$ cat src/rtl/mod_updown_counter.sv
// Loadable up/down counter with a runtime modulus (0..limit), a multi-bit step,
// wrap or saturate boundary handling, and carry/overflow flags.
module mod_updown_counter #(
  parameter int N       = 10,
  parameter int STEP_W  = 4,
  parameter int SAT     = 0,
  parameter int RST_VAL = 0
) (
  input  logic              clk,
  input  logic              rst,
  input  logic              en,
  input  logic              dir,
  input  logic              load,
  input  logic [N-1:0]      load_val,
  input  logic [STEP_W-1:0] step,
  input  logic [N-1:0]      limit,
  input  logic              clr_ovf,
  output logic [N-1:0]      out,
  output logic              cout,
  output logic              zero,
  output logic              at_limit,
  output logic              ovf_sticky
);

  // Arithmetic width: wide enough for out + limit + 1 and for the raw step.
  localparam int AW = ((N > STEP_W) ? N : STEP_W) + 1;

  logic [AW-1:0] out_x, lim_x, step_x, ld_x, s_x;
  logic [AW-1:0] up_x, dn_x, wrap_up_x, wrap_dn_x;
  logic [N-1:0]  out_next;
  logic          cout_next;

  assign out_x  = AW'(out);
  assign lim_x  = AW'(limit);
  assign step_x = AW'(step);
  assign ld_x   = AW'(load_val);

  // Effective step: min(step, limit). With limit == 0 a non-zero step is
  // treated as 1 so that the pinned-at-zero counter still reports cout.
  always_comb begin
    s_x = '0;
    if (step_x == '0)
      s_x = '0;
    else if (lim_x == '0)
      s_x = AW'(1);
    else if (step_x < lim_x)
      s_x = step_x;
    else
      s_x = lim_x;
  end

  assign up_x      = out_x + s_x;
  assign dn_x      = out_x - s_x;
  assign wrap_up_x = up_x - lim_x - AW'(1);
  assign wrap_dn_x = out_x + lim_x + AW'(1) - s_x;

  // Next-state selection in priority order load > en > hold.
  always_comb begin
    out_next  = out;
    cout_next = 1'b0;
    if (load) begin
      if (ld_x > lim_x) begin
        out_next  = limit;
        cout_next = 1'b1;
      end else begin
        out_next  = load_val;
      end
    end else if (en) begin
      if (out_x > lim_x) begin
        // Limit was lowered below the current count: clamp back into range.
        out_next  = limit;
        cout_next = 1'b1;
      end else if (!dir) begin
        if (up_x <= lim_x) begin
          out_next = N'(up_x);
        end else begin
          cout_next = 1'b1;
          out_next  = (SAT != 0) ? limit : N'(wrap_up_x);
        end
      end else begin
        if (s_x <= out_x) begin
          out_next = N'(dn_x);
        end else begin
          cout_next = 1'b1;
          out_next  = (SAT != 0) ? '0 : N'(wrap_dn_x);
        end
      end
    end
  end

  // Count, carry pulse and sticky overflow registers; set beats clear.
  always_ff @(posedge clk) begin
    if (rst) begin
      out        <= N'(RST_VAL);
      cout       <= 1'b0;
      ovf_sticky <= 1'b0;
    end else begin
      out  <= out_next;
      cout <= cout_next;
      if (cout_next)
        ovf_sticky <= 1'b1;
      else if (clr_ovf)
        ovf_sticky <= 1'b0;
    end
  end

  assign zero     = (out == '0);
  assign at_limit = (out == limit);

endmodule

$ cat config.mk
export PLATFORM = ihp-sg13g2
export DESIGN_NAME = mod_updown_counter
export DESIGN_NICKNAME = d
export VERILOG_FILES = /design/src/rtl/mod_updown_counter.sv
export SDC_FILE = /design/constraint.sdc
export NUM_CORES = 1
export LEC_CHECK = 0
export BUFFER_PORTS_ARGS = -buffer_cell sg13g2_buf_1
export CAP_MARGIN = 40
export CORE_ASPECT_RATIO = 0.6
export CORE_UTILIZATION = 60
export DETAILED_ROUTE_END_ITERATION = 10
export PLACE_DENSITY = 0.76
export SLEW_MARGIN = 0
export SYNTH_ARGS = -nofsm -noshare
export SYNTH_HDL_FRONTEND = slang
export SYNTH_SLANG_ARGS = --single-unit
$ cat constraint.sdc
create_clock -name clk -period 4.05 [get_ports clk]
set_clock_uncertainty 0.2 [all_clocks]
set_input_delay 0.405 -clock clk [delete_from_list [all_inputs] [get_ports clk]]
set_output_delay 0.405 -clock clk [all_outputs]
set_load 0.02 [all_outputs]
-- Word-level counts from Yosys, hierarchy flattened
Index checks and enable logic that the tools add are counted.
- flip-flop bits (word level): 12
- latch bits: 0
- RAM bits: 0
- memory bits (read-only): 0
- output and inout port bits: 14
- word-level logic and storage cells: 40
- memories: 0
- $add $sub $neg: 7
- multipliers: 0
- div/mod/pow operators: 0
- $lt $le $gt $ge: 5
- equality and inequality tests: 1
- shifts and indexed selects: 0
- multiplexer cells: 19
- bitwise operators: 0
- reduce and logical (&&, ||, !) cells: 5
- operators by type and width (cell ; number):
    $mux W10 ; 10
    $sub A10 B10 Y10 ; 3
    $le A11 B10 Y1 ; 2
    $logic_not A11 Y1 ; 2
    $gt A10 B10 Y1 ; 2
    $add A10 B10 Y11 ; 1
    $add A10 B1 Y10 const B ; 1
    $add A10 B10 Y10 ; 1
    $eq A10 B10 Y1 ; 1
    $logic_not A10 Y1 ; 1
    $lt A4 B10 Y1 ; 1
    $sub A10 B1 Y10 const B ; 1
    $mux W1 ; 9
    $reduce_bool A2 Y1 ; 2

-- Logic depth before layout (Yosys ltp)
Gate-level depths: netlist (run 1).
- depth after elaboration: 12
- gate-level depth with buffers: 21
- gate-level depth less buffers: 15

-- Least setup slack after synthesis (run 1)
Ideal clock, no wire load.
- path kind: input to register
- start: input limit[5]
- end: register out[0]
- arrival: 2.910 ns
- path slack: 0.814 ns
- stages: 19
- buffers on the path: 4
- cells stage by stage: buf_4 -> nor4_2 -> nand2_2 -> or4_1 -> buf_4 -> a221oi_1 -> nor3_2 -> a221oi_1 -> buf_8 -> nand3_1 -> a21oi_2 -> and2_1 -> a22oi_1 -> a221oi_1 -> buf_4 -> nor4_1 -> nor3_1 -> mux2_1 -> a21oi_1
- longest elaborated chain between the ends: 12
- elaborated cells between the ends (all ways): 21
- classes of those cells: add/sub (5); order compare (5); mux (10); reduce/logical (1)
- ends and longest elaborated chain (what ; line ; text):
    from (decl) ; 16 ; input logic [N-1:0] limit,
    $lt A4 B10 Y1 ; 46 ; else if (step_x < lim_x)
    $mux W10 ; 46 ;
    $mux W10 ; 44 ; else if (lim_x == '0)
    $mux W10 ; 42 ; if (step_x == '0)
    $add A10 B10 Y11 ; 52 ; assign up_x = out_x + s_x;
    $sub A10 B10 Y10 ; 54 ; assign wrap_up_x = up_x - lim_x - AW'(1);
    $sub A10 B1 Y10 ; 54 ;
    $mux W10 ; 74 ; if (up_x <= lim_x) begin
    $mux W10 ; 73 ; end else if (!dir) begin
    $mux W10 ; 69 ; if (out_x > lim_x) begin
    $mux W10 ; 68 ; end else if (en) begin
    $mux W10 (*) ; 61 ; if (load) begin
    to (signal assigned) ; 94 ; out <= N'(RST_VAL);
    to (signal assigned) ; 98 ; out <= out_next;
    to (decl) ; 18 ; output logic [N-1:0] out,
Every way passes the cells marked *; elsewhere a longest branch is shown, timed or not. The select of a mux whose other input is x is not followed.
A chain may end at the register's enable or synchronous reset.

-- Final worst setup path (run 1)
Ends and elaborated chain as after synthesis.

==> run_results.csv, run 1 <==
group,metric,value,unit
setup_path,cp.required,3.85,ns
sta,slew_headroom,84.6,%
route,wl,21900,um
worst_hold_path,hold_path_end,"ovf_sticky$_SDFFE_PP0P_",
route,dr.first_iter.drc_count,593,
sta,period_share,95.3,%
clock_network,clock-sinks,12,
flow_run,maxCapViolCount,0,
route,drtPass1Iterations,5,
clock_network,cts_max_level,1,
die,die_area,0.0217,mm^2
synthesis,ys_ff_latch,12,
route,final_antenna_net_count,0,
worst_hold_path,hp-class,"reg2reg",
route,wl_per_cell,28.4,um
setup_path,path_cells,"buf_1 > nor4_2 > nand2_2 > or4_1 > a221oi_1 > nor3_2 > a221oi_1 > buf_1 > or3_1 > nor2_1 > o21ai_1 > a21oi_2 > buf_1 > nand4_1 > nand3b_1 > nor3_1 > mux2_1 > a21oi_1",
sta,rsz0062_at_grt,"no",
sta,fin_tns_setup,0,ns
setup_path,crit_path_frequent_cell,"buf_1",
worst_hold_path,min-delay-start,"ovf_sticky$_SDFFE_PP0P_",
setup_path,r2r_slack,0.81,ns
setup_path,endpoint_kind,"flop",
die,coreArea,0.0119,mm^2
die,die-height,121,um
global_route,grt.overflow.total,0,
synthesis,yosysWarnings,1,
sta,tightest_slew,0.387,ns
setup_path,max_stage_delay,0.35,ns
place,routabilityCongestion,0.537,
setup_path,reg2reg_depth,16,
sta,period_minus_slack,3.86,ns
setup_path,crit_family,"simple AND/OR/NAND/NOR gates",
finish,drive_above_1_share,1.55,%
sta,setup_viol,0,
setup_path,r2r-start,"out[3]$_SDFFE_PP0P_",
place,dp.cells,768,
route,num_vias,5677,
synthesis,syn_avg_cell_area,10.3,um^2
global_route,grt_use_total,13.5,%
clock_network,clk_path_buf_depth,2,
setup_path,cp_max_fo,8,
sta,max_freq,0.259,GHz
synthesis,ys_types,36,
clock_network,clk_pin_slew,0.03,ns
clock_network,cts_resized,0,
pwr,pwr_density_cell,111,mW/mm^2
setup_path,critPathArrivalTime,3.66,ns
finish,syn_to_final_growth,4.84,%
worst_hold_path,min_path_cells,2,
die,start_util,62.5,%
setup_path,path_class,"in2reg",
route,drcViolationCount,0,
die,num_rows,22,
pwr,ir_drop,0.00306,V
die,fp.dieW,179,um
setup_path,critPathLaunchType,"input pin",
sta,drv_slew,0,
route,vias_per_cell,7.34,
clock_network,cts_tree,"done",
sta,drv_fanout,0,
finish,mostFrequentLayoutCell,"buf_1",
synthesis,syn_inst,721,
setup_path,path_buf_inv,3,
global_route,antenna_found_initial,0,
place,port_buffers,43,
clock_network,cts_buffers,3,
global_route,grt_pass1_wl,34100,um
finish,fin_cells,773,
pwr,cellLeakagePower,0.286,uW
synthesis,netlist_area,0.00746,mm^2
clock_network,ctsRootBufferMaster,"buf_8",
die,num_tap_cells,0,
global_route,grt_max_degree,9,
synthesis,yosysSeqAreaShare,7.88,%
finish,nets,805,
global_route,grt_pass1_vias,5423,
setup_path,worst_r2r_endpoint,"out[0]$_SDFFE_PP0P_",
die,ios,44,
place,dp_hpwl,18200,um
outcome,status,"complete, no violations",
finish,final_cell_mix,"100 x buf_1, 82 x nor2_1, 74 x o21ai_1",
finish,n_antenna_cell,0,
setup_path,critical_path.slowest_cell,"a221oi_1",
clock_network,clk_latency,0.13,ns
sta,hold_viol_final,0,
synthesis,ys.flop_type,"dfrbpq_1",
pwr,p_total,870,uW
## logic make-up after synthesis
group | synth area share (%)
buffers and inverters | 9.15
XOR/XNOR | 11.1
AND/OR/NAND/NOR | 40.0
flip-flops | 7.88
multiplexers | 2.92
other | 0.0973
AO/OA/AOI/OAI | 28.9
## layout make-up
class / count / area (um^2)
fillers: 676 / 4120
flip-flops and latches: 12 / 588
multi-input cells: 616 / 6180
clock buffers: 3 / 70.8
tie cells: 12 / 87.1
inverters: 29 / 158
repair buffers: 101 / 735
## how the worst max path moves through the flow
stage / start / to / slack [ns] / cells after the start
after floorplan: limit[5] / out[0]$_SDFFE_PP0P_ / 0.81 / 19
after global placement: limit[5] / out[5]$_SDFFE_PP0P_ / 0.25 / 17
after detailed placement: limit[5] / out[5]$_SDFFE_PP0P_ / 0.05 / 20
after CTS: limit[5] / out[5]$_SDFFE_PP0P_ / 0.19 / 20
after global routing: limit[5] / out[5]$_SDFFE_PP0P_ / 0.02 / 21
final: limit[5] / out[0]$_SDFFE_PP0P_ / 0.19 / 18
## worst reg2reg max path: stages (launching register included)
cell      delay [ns]
dfrbpq_1        0.25
buf_1           0.22
xnor2_1         0.22
a21o_1          0.14
nor2_1          0.04
a221oi_1        0.34
buf_1           0.27
or3_1           0.24
nor2_1          0.11
o21ai_1         0.17
a21oi_2         0.14
buf_1           0.16
nand4_1         0.11
nand3b_1        0.10
nor3_1          0.12
mux2_1          0.19
a21oi_1         0.08
## metal layers
layer	wire, um	share of wire, %	up-vias	GRT usage, %
Metal1	-	-	2635	-
Metal4	1710	7.8	48	0.471
Metal5	560	2.6	-	0.379
Metal3	11200	51	422	25.5
Metal2	8440	38	2572	27.6
## report_power, final
part / switching, uW / internal (uW) / total [uW]
clock: 38.4 / 54.9 / 93.5
combinational: 373 / 209 / 582
sequential: 15.4 / 179 / 194
total: 427 / 442 / 870
## cell usage after synthesis (2+ instances only)
master | count | share of area [%]
nor2_1 | 82 | 8.0
a21o_1 | 17 | 2.9
and2_1 | 19 | 2.3
buf_1 | 49 | 4.8
nand2_1 | 71 | 6.9
nor3_1 | 30 | 3.6
a21oi_1 | 67 | 8.2
nand2b_1 | 29 | 3.5
nor4_1 | 9 | 1.3
nand3b_1 | 6 | 1.0
and4_1 | 4 | 0.78
a22oi_1 | 18 | 2.6
a221oi_1 | 30 | 5.8
mux2_1 | 12 | 2.9
xnor2_1 | 50 | 9.7
or2_1 | 6 | 0.73
nand3_1 | 35 | 4.3
inv_1 | 29 | 2.1
and3_1 | 5 | 0.85
dfrbpq_1 | 12 | 7.9
or4_1 | 4 | 0.78
o21ai_1 | 74 | 9.0
buf_2 | 8 | 0.97
nand4_1 | 15 | 2.2
a21oi_2 | 2 | 0.39
nor3_2 | 2 | 0.44
xor2_1 | 7 | 1.4
nor2b_1 | 12 | 1.5
or3_1 | 6 | 1.0
buf_4 | 5 | 0.97
## flip-flops by register name, indices dropped and copies added, names as in the netlist
| register | flops |
|---|---|
| cout | 1 |
| out | 10 |
| ovf_sticky | 1 |
## per-stage QoR
stage / utilization [%] / hold slack (ns) / cell area [um^2] / setup slack, ns
2_1_floorplan: - / 0.142 / 7540 / 0.814
3_3_place_gp: 64.8 / 0.101 / 7730 / 0.254
3_5_place_dp: 64.8 / 0.102 / 7730 / 0.0509
4_1_cts: 65.4 / 0.120 / 7800 / 0.190
5_1_grt: 65.5 / 0.130 / 7820 / 0.0153
6_report: 65.5 / 0.111 / 7820 / 0.191
## timing repair
item,CTS,global route
hold buffers,0,0
endpoints found under the setup margin,0,9
setup buffers,0,2
Power figures use the tool's default switching activity.
==> run 2, diff against run 1 <==
--- a/config.mk
+++ b/config.mk
@@ -8,9 +8,10 @@
 export BUFFER_PORTS_ARGS = -buffer_cell sg13g2_buf_1
 export CAP_MARGIN = 40
 export CORE_ASPECT_RATIO = 0.6
-export CORE_UTILIZATION = 60
+export CORE_UTILIZATION = 45
 export DETAILED_ROUTE_END_ITERATION = 10
-export PLACE_DENSITY = 0.76
+export GPL_ROUTABILITY_DRIVEN = 0
+export PLACE_DENSITY = 0.59
 export SLEW_MARGIN = 0
 export SYNTH_ARGS = -nofsm -noshare
 export SYNTH_HDL_FRONTEND = slang
==> run 2 against run 1 <==
  * Sequential power is essentially flat
  * Routed wire length grew 8.7%
  * Flip-flop and latch count unchanged
  * Cell area rose by 1.6%
  * Die area rose by 25%
  * First-iteration DRC count fell by 20%
  * Non-clock buffer count is 15 higher
  * Largest cell class unchanged
==> run_results.csv, run 2 (synthesis gave the netlist of run 1 again) <==
group,metric,value,unit
finish,regMostFlops,"out",
sta,period_minus_slack,3.87,ns
global_route,grt.overflow.total,0,
pwr,cellLeakagePower,0.538,uW
place,place_area,0.00781,mm^2
setup_path,endpoint_kind,"flop",
route,num_vias,5584,
route,vias_per_cell,7.09,
route,dr.first_iter.drc_count,474,
setup_path,crit_family,"compound AO/OA/AOI/OAI gates",
global_route,grt_pass1_vias,5493,
setup_path,critPathArrivalTime,3.62,ns
route,metal2_length,9850,um
route,wl,23800,um
sta,max_freq,0.258,GHz
finish,final_cell_mix,"111 x buf_1, 82 x nor2_1, 74 x o21ai_1",
die,start_util,45.8,%
die,num_tap_cells,0,
setup_path,max_stage_delay,0.31,ns
finish,drive_above_1_share,2.03,%
place,dp_hpwl,20100,um
die,ios,44,
sta,hold_viol_final,0,
clock_network,cts_tree,"done",
sta,fin_tns_setup,0,ns
finish,largest_register_ffs,10,
pwr,combPwrFrac,67.4,%
setup_path,path_cells,"buf_1 > nor4_2 > buf_2 > nand2_2 > or4_1 > a22oi_1 > buf_2 > buf_1 > xnor2_1 > nand3_1 > a22oi_1 > a22oi_1 > a21o_1 > a22oi_1 > a221oi_1 > buf_1 > or2_2 > a221oi_1 > o21ai_1 > a221oi_1",
setup_path,cp.required,3.80,ns
clock_network,cts_max_level,1,
finish,syn_to_final_growth,6.47,%
route,metal3_length,12200,um
die,die-height,135,um
finish,nets,820,
sta,rsz0062_at_grt,"no",
die,num_rows,26,
setup_path,critPathLaunchType,"input pin",
flow_run,maxCapViolCount,0,
pwr,clockPowerShare,10.9,%
pwr,internal_power,451,uW
sta,hold_slack,0.108,ns
clock_network,clk_path_buf_depth,2,
setup_path,crit_path_frequent_cell,"a22oi_1",
finish,n_antenna_cell,0,
route,wl_per_cell,30.2,um
global_route,grt_use_total,11.8,%
route,drcViolationCount,0,
pwr,swShare,49.4,%
clock_network,clk_latency,0.14,ns
die,die_area,0.0271,mm^2
setup_path,path_class,"in2reg",
sta,drv_slew,0,
die,fp.dieW,201,um
sta,slew_headroom,81.5,%
finish,fillCellCount,1077,
finish,largestRegisters,"out x10, cout x1, ovf_sticky x1",
global_route,antenna_found_initial,0,
sta,drv_fanout,0,
worst_hold_path,hp-class,"reg2reg",
die,coreArea,0.0163,mm^2
global_route,grt_max_degree,9,
place,port_buffers,43,
global_route,grt_pass1_wl,36600,um
sta,setup_viol,0,
finish,multi_input_area,0.00618,mm^2
setup_path,cp_max_fo,8,
finish,seqCellArea,588,um^2
route,final_antenna_net_count,0,
pwr,p_switching,440,uW
route,drtPass1Iterations,5,
pwr,power.sequential.fraction,21.8,%
setup_path,critical_path.slowest_cell,"or4_1",
outcome,status,"complete, no violations",
finish,postLayoutCellArea,0.00794,mm^2
clock_network,cts_buffers,3,
clock_network,hold_buffers,0,
clock_network,clock-sinks,12,
clock_network,clk_pin_slew,0.04,ns
setup_path,path_buf_inv,5,
sta,period_share,95.7,%
finish,mostFrequentLayoutCell,"buf_1",
pwr,pwr_density_cell,112,mW/mm^2
route,dr_wl_metal4,1040,um
clock_network,ctsRootBufferMaster,"buf_8",
sta,tightest_slew,0.463,ns
pwr,ir_drop,0.00227,V
[run 2: cell type report]
type,instances,area share (%)
tie cells,12,1.10
multi-input cells,616,77.8
clock buffers,3,0.891
inverters,29,1.99
repair buffers,116,10.8
flip-flops and latches,12,7.40
[run 2: layer usage]
layer	vias to the layer above	share of wire [%]	global-route usage [%]
Metal2	2575	41	23.9
Metal5	-	3.2	0.947
Metal3	293	51	22.1
Metal1	2669	-	-
Metal4	47	4.4	0.219
[run 2: repair_timing]
item / CTS / global route
endpoints found under the setup margin: 0 / 9
hold endpoints to repair: 0 / 0
resized for setup: 0 / 1
setup buffers: 0 / 7
[run 2: per-stage QoR]
step / setup WS [ns] / utilization (%) / total power [uW] / instances
floorplan: 0.814 / - / 614 / 732
global placement: 0.0352 / 48.0 / 757 / 778
detailed placement: -0.0943 / 48.0 / 768 / 778
CTS: 0.0469 / 48.4 / 868 / 781
global route: 0.0126 / 48.8 / 953 / 788
finish: 0.176 / 48.8 / 891 / 788
[run 2: worst reg2reg max path, stage by stage, from the launching register on]
cell	delay (ns)
dfrbpq_1	0.22
buf_1	0.16
nand2b_1	0.13
o21ai_1	0.21
a221oi_1	0.12
a221oi_1	0.17
a21oi_1	0.08
a21o_1	0.13
a221oi_1	0.21
a21oi_1	0.12
o21ai_1	0.20
nand2_1	0.22
inv_1	0.16
nand2_1	0.23
nor2_1	0.10
a21oi_1	0.09
nor4_1	0.26
[run 2: final timing paths]
kind	from	endpoint	slack (ns)	cells past startpoint
worst max-delay path	limit[5]	out[5]$_SDFFE_PP0P_	0.18	20
worst min-delay path	ovf_sticky$_SDFFE_PP0P_	ovf_sticky$_SDFFE_PP0P_	0.11	2
worst max register to register	out[0]$_SDFFE_PP0P_	out[4]$_SDFFE_PP0P_	0.85	16
worst min register to register	ovf_sticky$_SDFFE_PP0P_	ovf_sticky$_SDFFE_PP0P_	0.11	2
[run 2: power groups by stage]
stage	clock network, uW	registers, uW	logic, uW
finish	96.8	194	600
global route	104	197	652
CTS	98.3	194	576
detailed placement	0	196	572
global placement	0	196	561
floorplan	0	193	421
==> run 3, diff against run 2 <==
--- a/config.mk
+++ b/config.mk
@@ -5,13 +5,14 @@
 export SDC_FILE = /design/constraint.sdc
 export NUM_CORES = 1
 export LEC_CHECK = 0
+export ABC_AREA = 1
 export BUFFER_PORTS_ARGS = -buffer_cell sg13g2_buf_1
 export CAP_MARGIN = 40
 export CORE_ASPECT_RATIO = 0.6
 export CORE_UTILIZATION = 45
 export DETAILED_ROUTE_END_ITERATION = 10
 export GPL_ROUTABILITY_DRIVEN = 0
-export PLACE_DENSITY = 0.59
+export PLACE_DENSITY = 0.6
 export SLEW_MARGIN = 0
 export SYNTH_ARGS = -nofsm -noshare
 export SYNTH_HDL_FRONTEND = slang
==> run 3 against run 2 <==
  * Routed wire length down 39%
  * Count of clock-buffer cells in the layout is the same
  * Global-route usage decreased by 2.6 points
==> run_results.csv, run 3 <==
group,metric,value,unit
outcome,status,"complete, no violations",
setup_path,r2r_slack,1.20,ns
sta,rsz0062_at_grt,"no",
flow_run,maxCapViolCount,0,
synthesis,synthMuxAreaShare,0,%
synthesis,synth_comb_area_leader,"simple AND/OR/NAND/NOR gates",
pwr,p_switching,316,uW
sta,tightest_slew,0.318,ns
place,dp_hpwl,12700,um
synthesis,yosysSeqAreaShare,10.8,%
setup_path,crit_path_frequent_cell,"nand2_2",
worst_hold_path,hp-class,"reg2reg",
synthesis,synth_xor_area_share,9.89,%
synthesis,synthTopCellsByCount,"146 x nand2_1, 55 x a21oi_1, 54 x inv_1",
setup_path,critPathArrivalTime,3.52,ns
die,coreArea,0.0117,mm^2
die,num_rows,22,
place,port_buffers,43,
synthesis,yosysWarnings,1,
synthesis,ys.flop_type,"dfrbpq_1",
global_route,grt_max_degree,9,
setup_path,endpoint_kind,"flop",
pwr,internal_power,372,uW
die,ios,44,
die,num_tap_cells,0,
route,wl,14500,um
route,vias_per_cell,5.94,
route,dr_wl_metal4,531,um
route,wl_per_cell,23.9,um
clock_network,clock-sinks,12,
sta,hold_slack,0.112,ns
synthesis,syn_inst,554,
pwr,ir_drop,0.00315,V
finish,regMostFlops,"out",
route,drtPass1Iterations,4,
clock_network,clk_latency,0.13,ns
clock_network,cts_buffers,3,
finish,mostFrequentLayoutCell,"nand2_1",
sta,drv_slew,0,
sta,drv_fanout,0,
synthesis,synth_compound_area_share,19.7,%
clock_network,cts_setup_buffers,0,
pwr,swShare,45.9,%
synthesis,synthTopCellsByArea,"nand2_1 20%, dfrbpq_1 11%, a21oi_1 9.2%",
pwr,power.sequential.fraction,27.5,%
setup_path,cp_max_fo,7,
finish,drive_above_1_share,5.95,%
clock_network,hold_buffers,0,
sta,max_freq,0.268,GHz
synthesis,ys_ff_latch,12,
finish,nets,637,
die,fp.dieW,177,um
clock_network,ctsRootBufferMaster,"buf_8",
finish,largestRegisters,"out x10, cout x1, ovf_sticky x1",
setup_path,critPathLaunchType,"input pin",
sta,period_share,92.3,%
synthesis,netlist_area,0.00543,mm^2
global_route,grt_pass1_wl,22500,um
die,die-height,120,um
finish,n_antenna_cell,0,
clock_network,cts_resized,0,
finish,largest_register_ffs,10,
route,metal2_length,5770,um
route,metal3_length,8060,um
clock_network,cts_tree,"done",
setup_path,max_stage_delay,0.32,ns
clock_network,clk_path_buf_depth,2,
synthesis,ys_types,35,
synthesis,yosys.area_share.simple,45.6,%
place,dp.cells,602,
clock_network,clk_pin_slew,0.03,ns
pwr,cellLeakagePower,0.389,uW
clock_network,cts_max_level,1,
finish,fin_cells,605,
finish,syn_to_final_growth,5.21,%
finish,finalCoreUtilization,48.7,%
sta,period_minus_slack,3.74,ns
route,final_antenna_net_count,0,
setup_path,path_class,"in2reg",
synthesis,synth.most_common_cell,"nand2_1",
finish,final_cell_mix,"146 x nand2_1, 66 x buf_1, 55 x a21oi_1",
pwr,pwr_density_cell,121,mW/mm^2
route,num_vias,3594,
global_route,grt_use_total,9.18,%
synthesis,synth.top_cell.area_share,19.5,%
die,start_util,46.3,%
global_route,antenna_found_initial,0,
route,drcViolationCount,0,
pwr,p_total,689,uW
synthesis,syn_avg_cell_area,9.80,um^2
synthesis,synth_area_leader_cell,"nand2_1",
sta,hold_viol_final,0,
route,dr.first_iter.drc_count,190,
global_route,grt.overflow.total,0,
sta,setup_viol,0,
sta,slew_headroom,87.3,%
global_route,grt_pass1_vias,3707,
pwr,combPwrFrac,60.2,%
pwr,clockPowerShare,12.3,%
die,die_area,0.0212,mm^2
setup_path,cp.required,3.84,ns
sta,fin_tns_setup,0,ns
setup_path,critical_path.slowest_cell,"nand3_1",
## run 3: cell types whose count changed after synthesis, moves of 15 or more
cell      before  now
and2_1        19    4
inv_1         29   54
a221oi_1      30    3
a21o_1        17    1
o21ai_1       74   35
nor3_1        30    6
xnor2_1       50   25
nand2_1       71  146
nor2_1        82   41
buf_1         49   16
## run 3: metrics by stage
step           worst slack (ns)  cell area (um^2)
6_report                  0.313              5710
5_1_grt                  0.0375              5710
4_1_cts                   0.386              5710
3_5_place_dp              0.265              5640
3_3_place_gp              0.387              5640
2_1_floorplan              1.08              5510
## run 3: layout make-up
class | count | area (um^2)
fillers | 787 | 6020
multi-input cells | 449 | 4080
flip-flops and latches | 12 | 588
repair buffers | 66 | 479
inverters | 63 | 406
tie cells | 12 | 87.1
clock buffers | 3 | 70.8
## run 3: power groups by stage
stage,sequential [uW],clock [uW],combinational [uW]
detailed placement,191,0,405
CTS,189,86.2,407
floorplan,190,0,304
global placement,191,0,405
finish,190,84.7,414
global route,191,90.6,459
## run 3: final timing paths
kind	start	to	depth (start not counted)
max	limit[4]	out[4]$_SDFFE_PP0P_	28
min	ovf_sticky$_SDFFE_PP0P_	ovf_sticky$_SDFFE_PP0P_	2
max reg2reg	out[1]$_SDFFE_PP0P_	out[4]$_SDFFE_PP0P_	22
min reg2reg	ovf_sticky$_SDFFE_PP0P_	ovf_sticky$_SDFFE_PP0P_	2
## run 3: critical path: cells and delay by family
family | cells | cell delay [ns]
simple gates | 23 | 2.53
compound gates | 2 | 0.18
buf+inv | 3 | 0.39
## run 3: metal layers
layer	share of wire, %	up-vias	global-route usage [%]
Metal3	56	95	18.8
Metal1	-	1893	-
Metal2	40	1598	17.5
Metal4	3.7	8	0
Metal5	0.75	-	0
## run 3: cell families after synthesis
logic type                count (synthesis)
DFF                                      12
xor gates and xnor gates                 37
AOI/OAI and AO/OA                       111
other                                     1
and+or+nand+nor                         301
buffers and inverters                    92
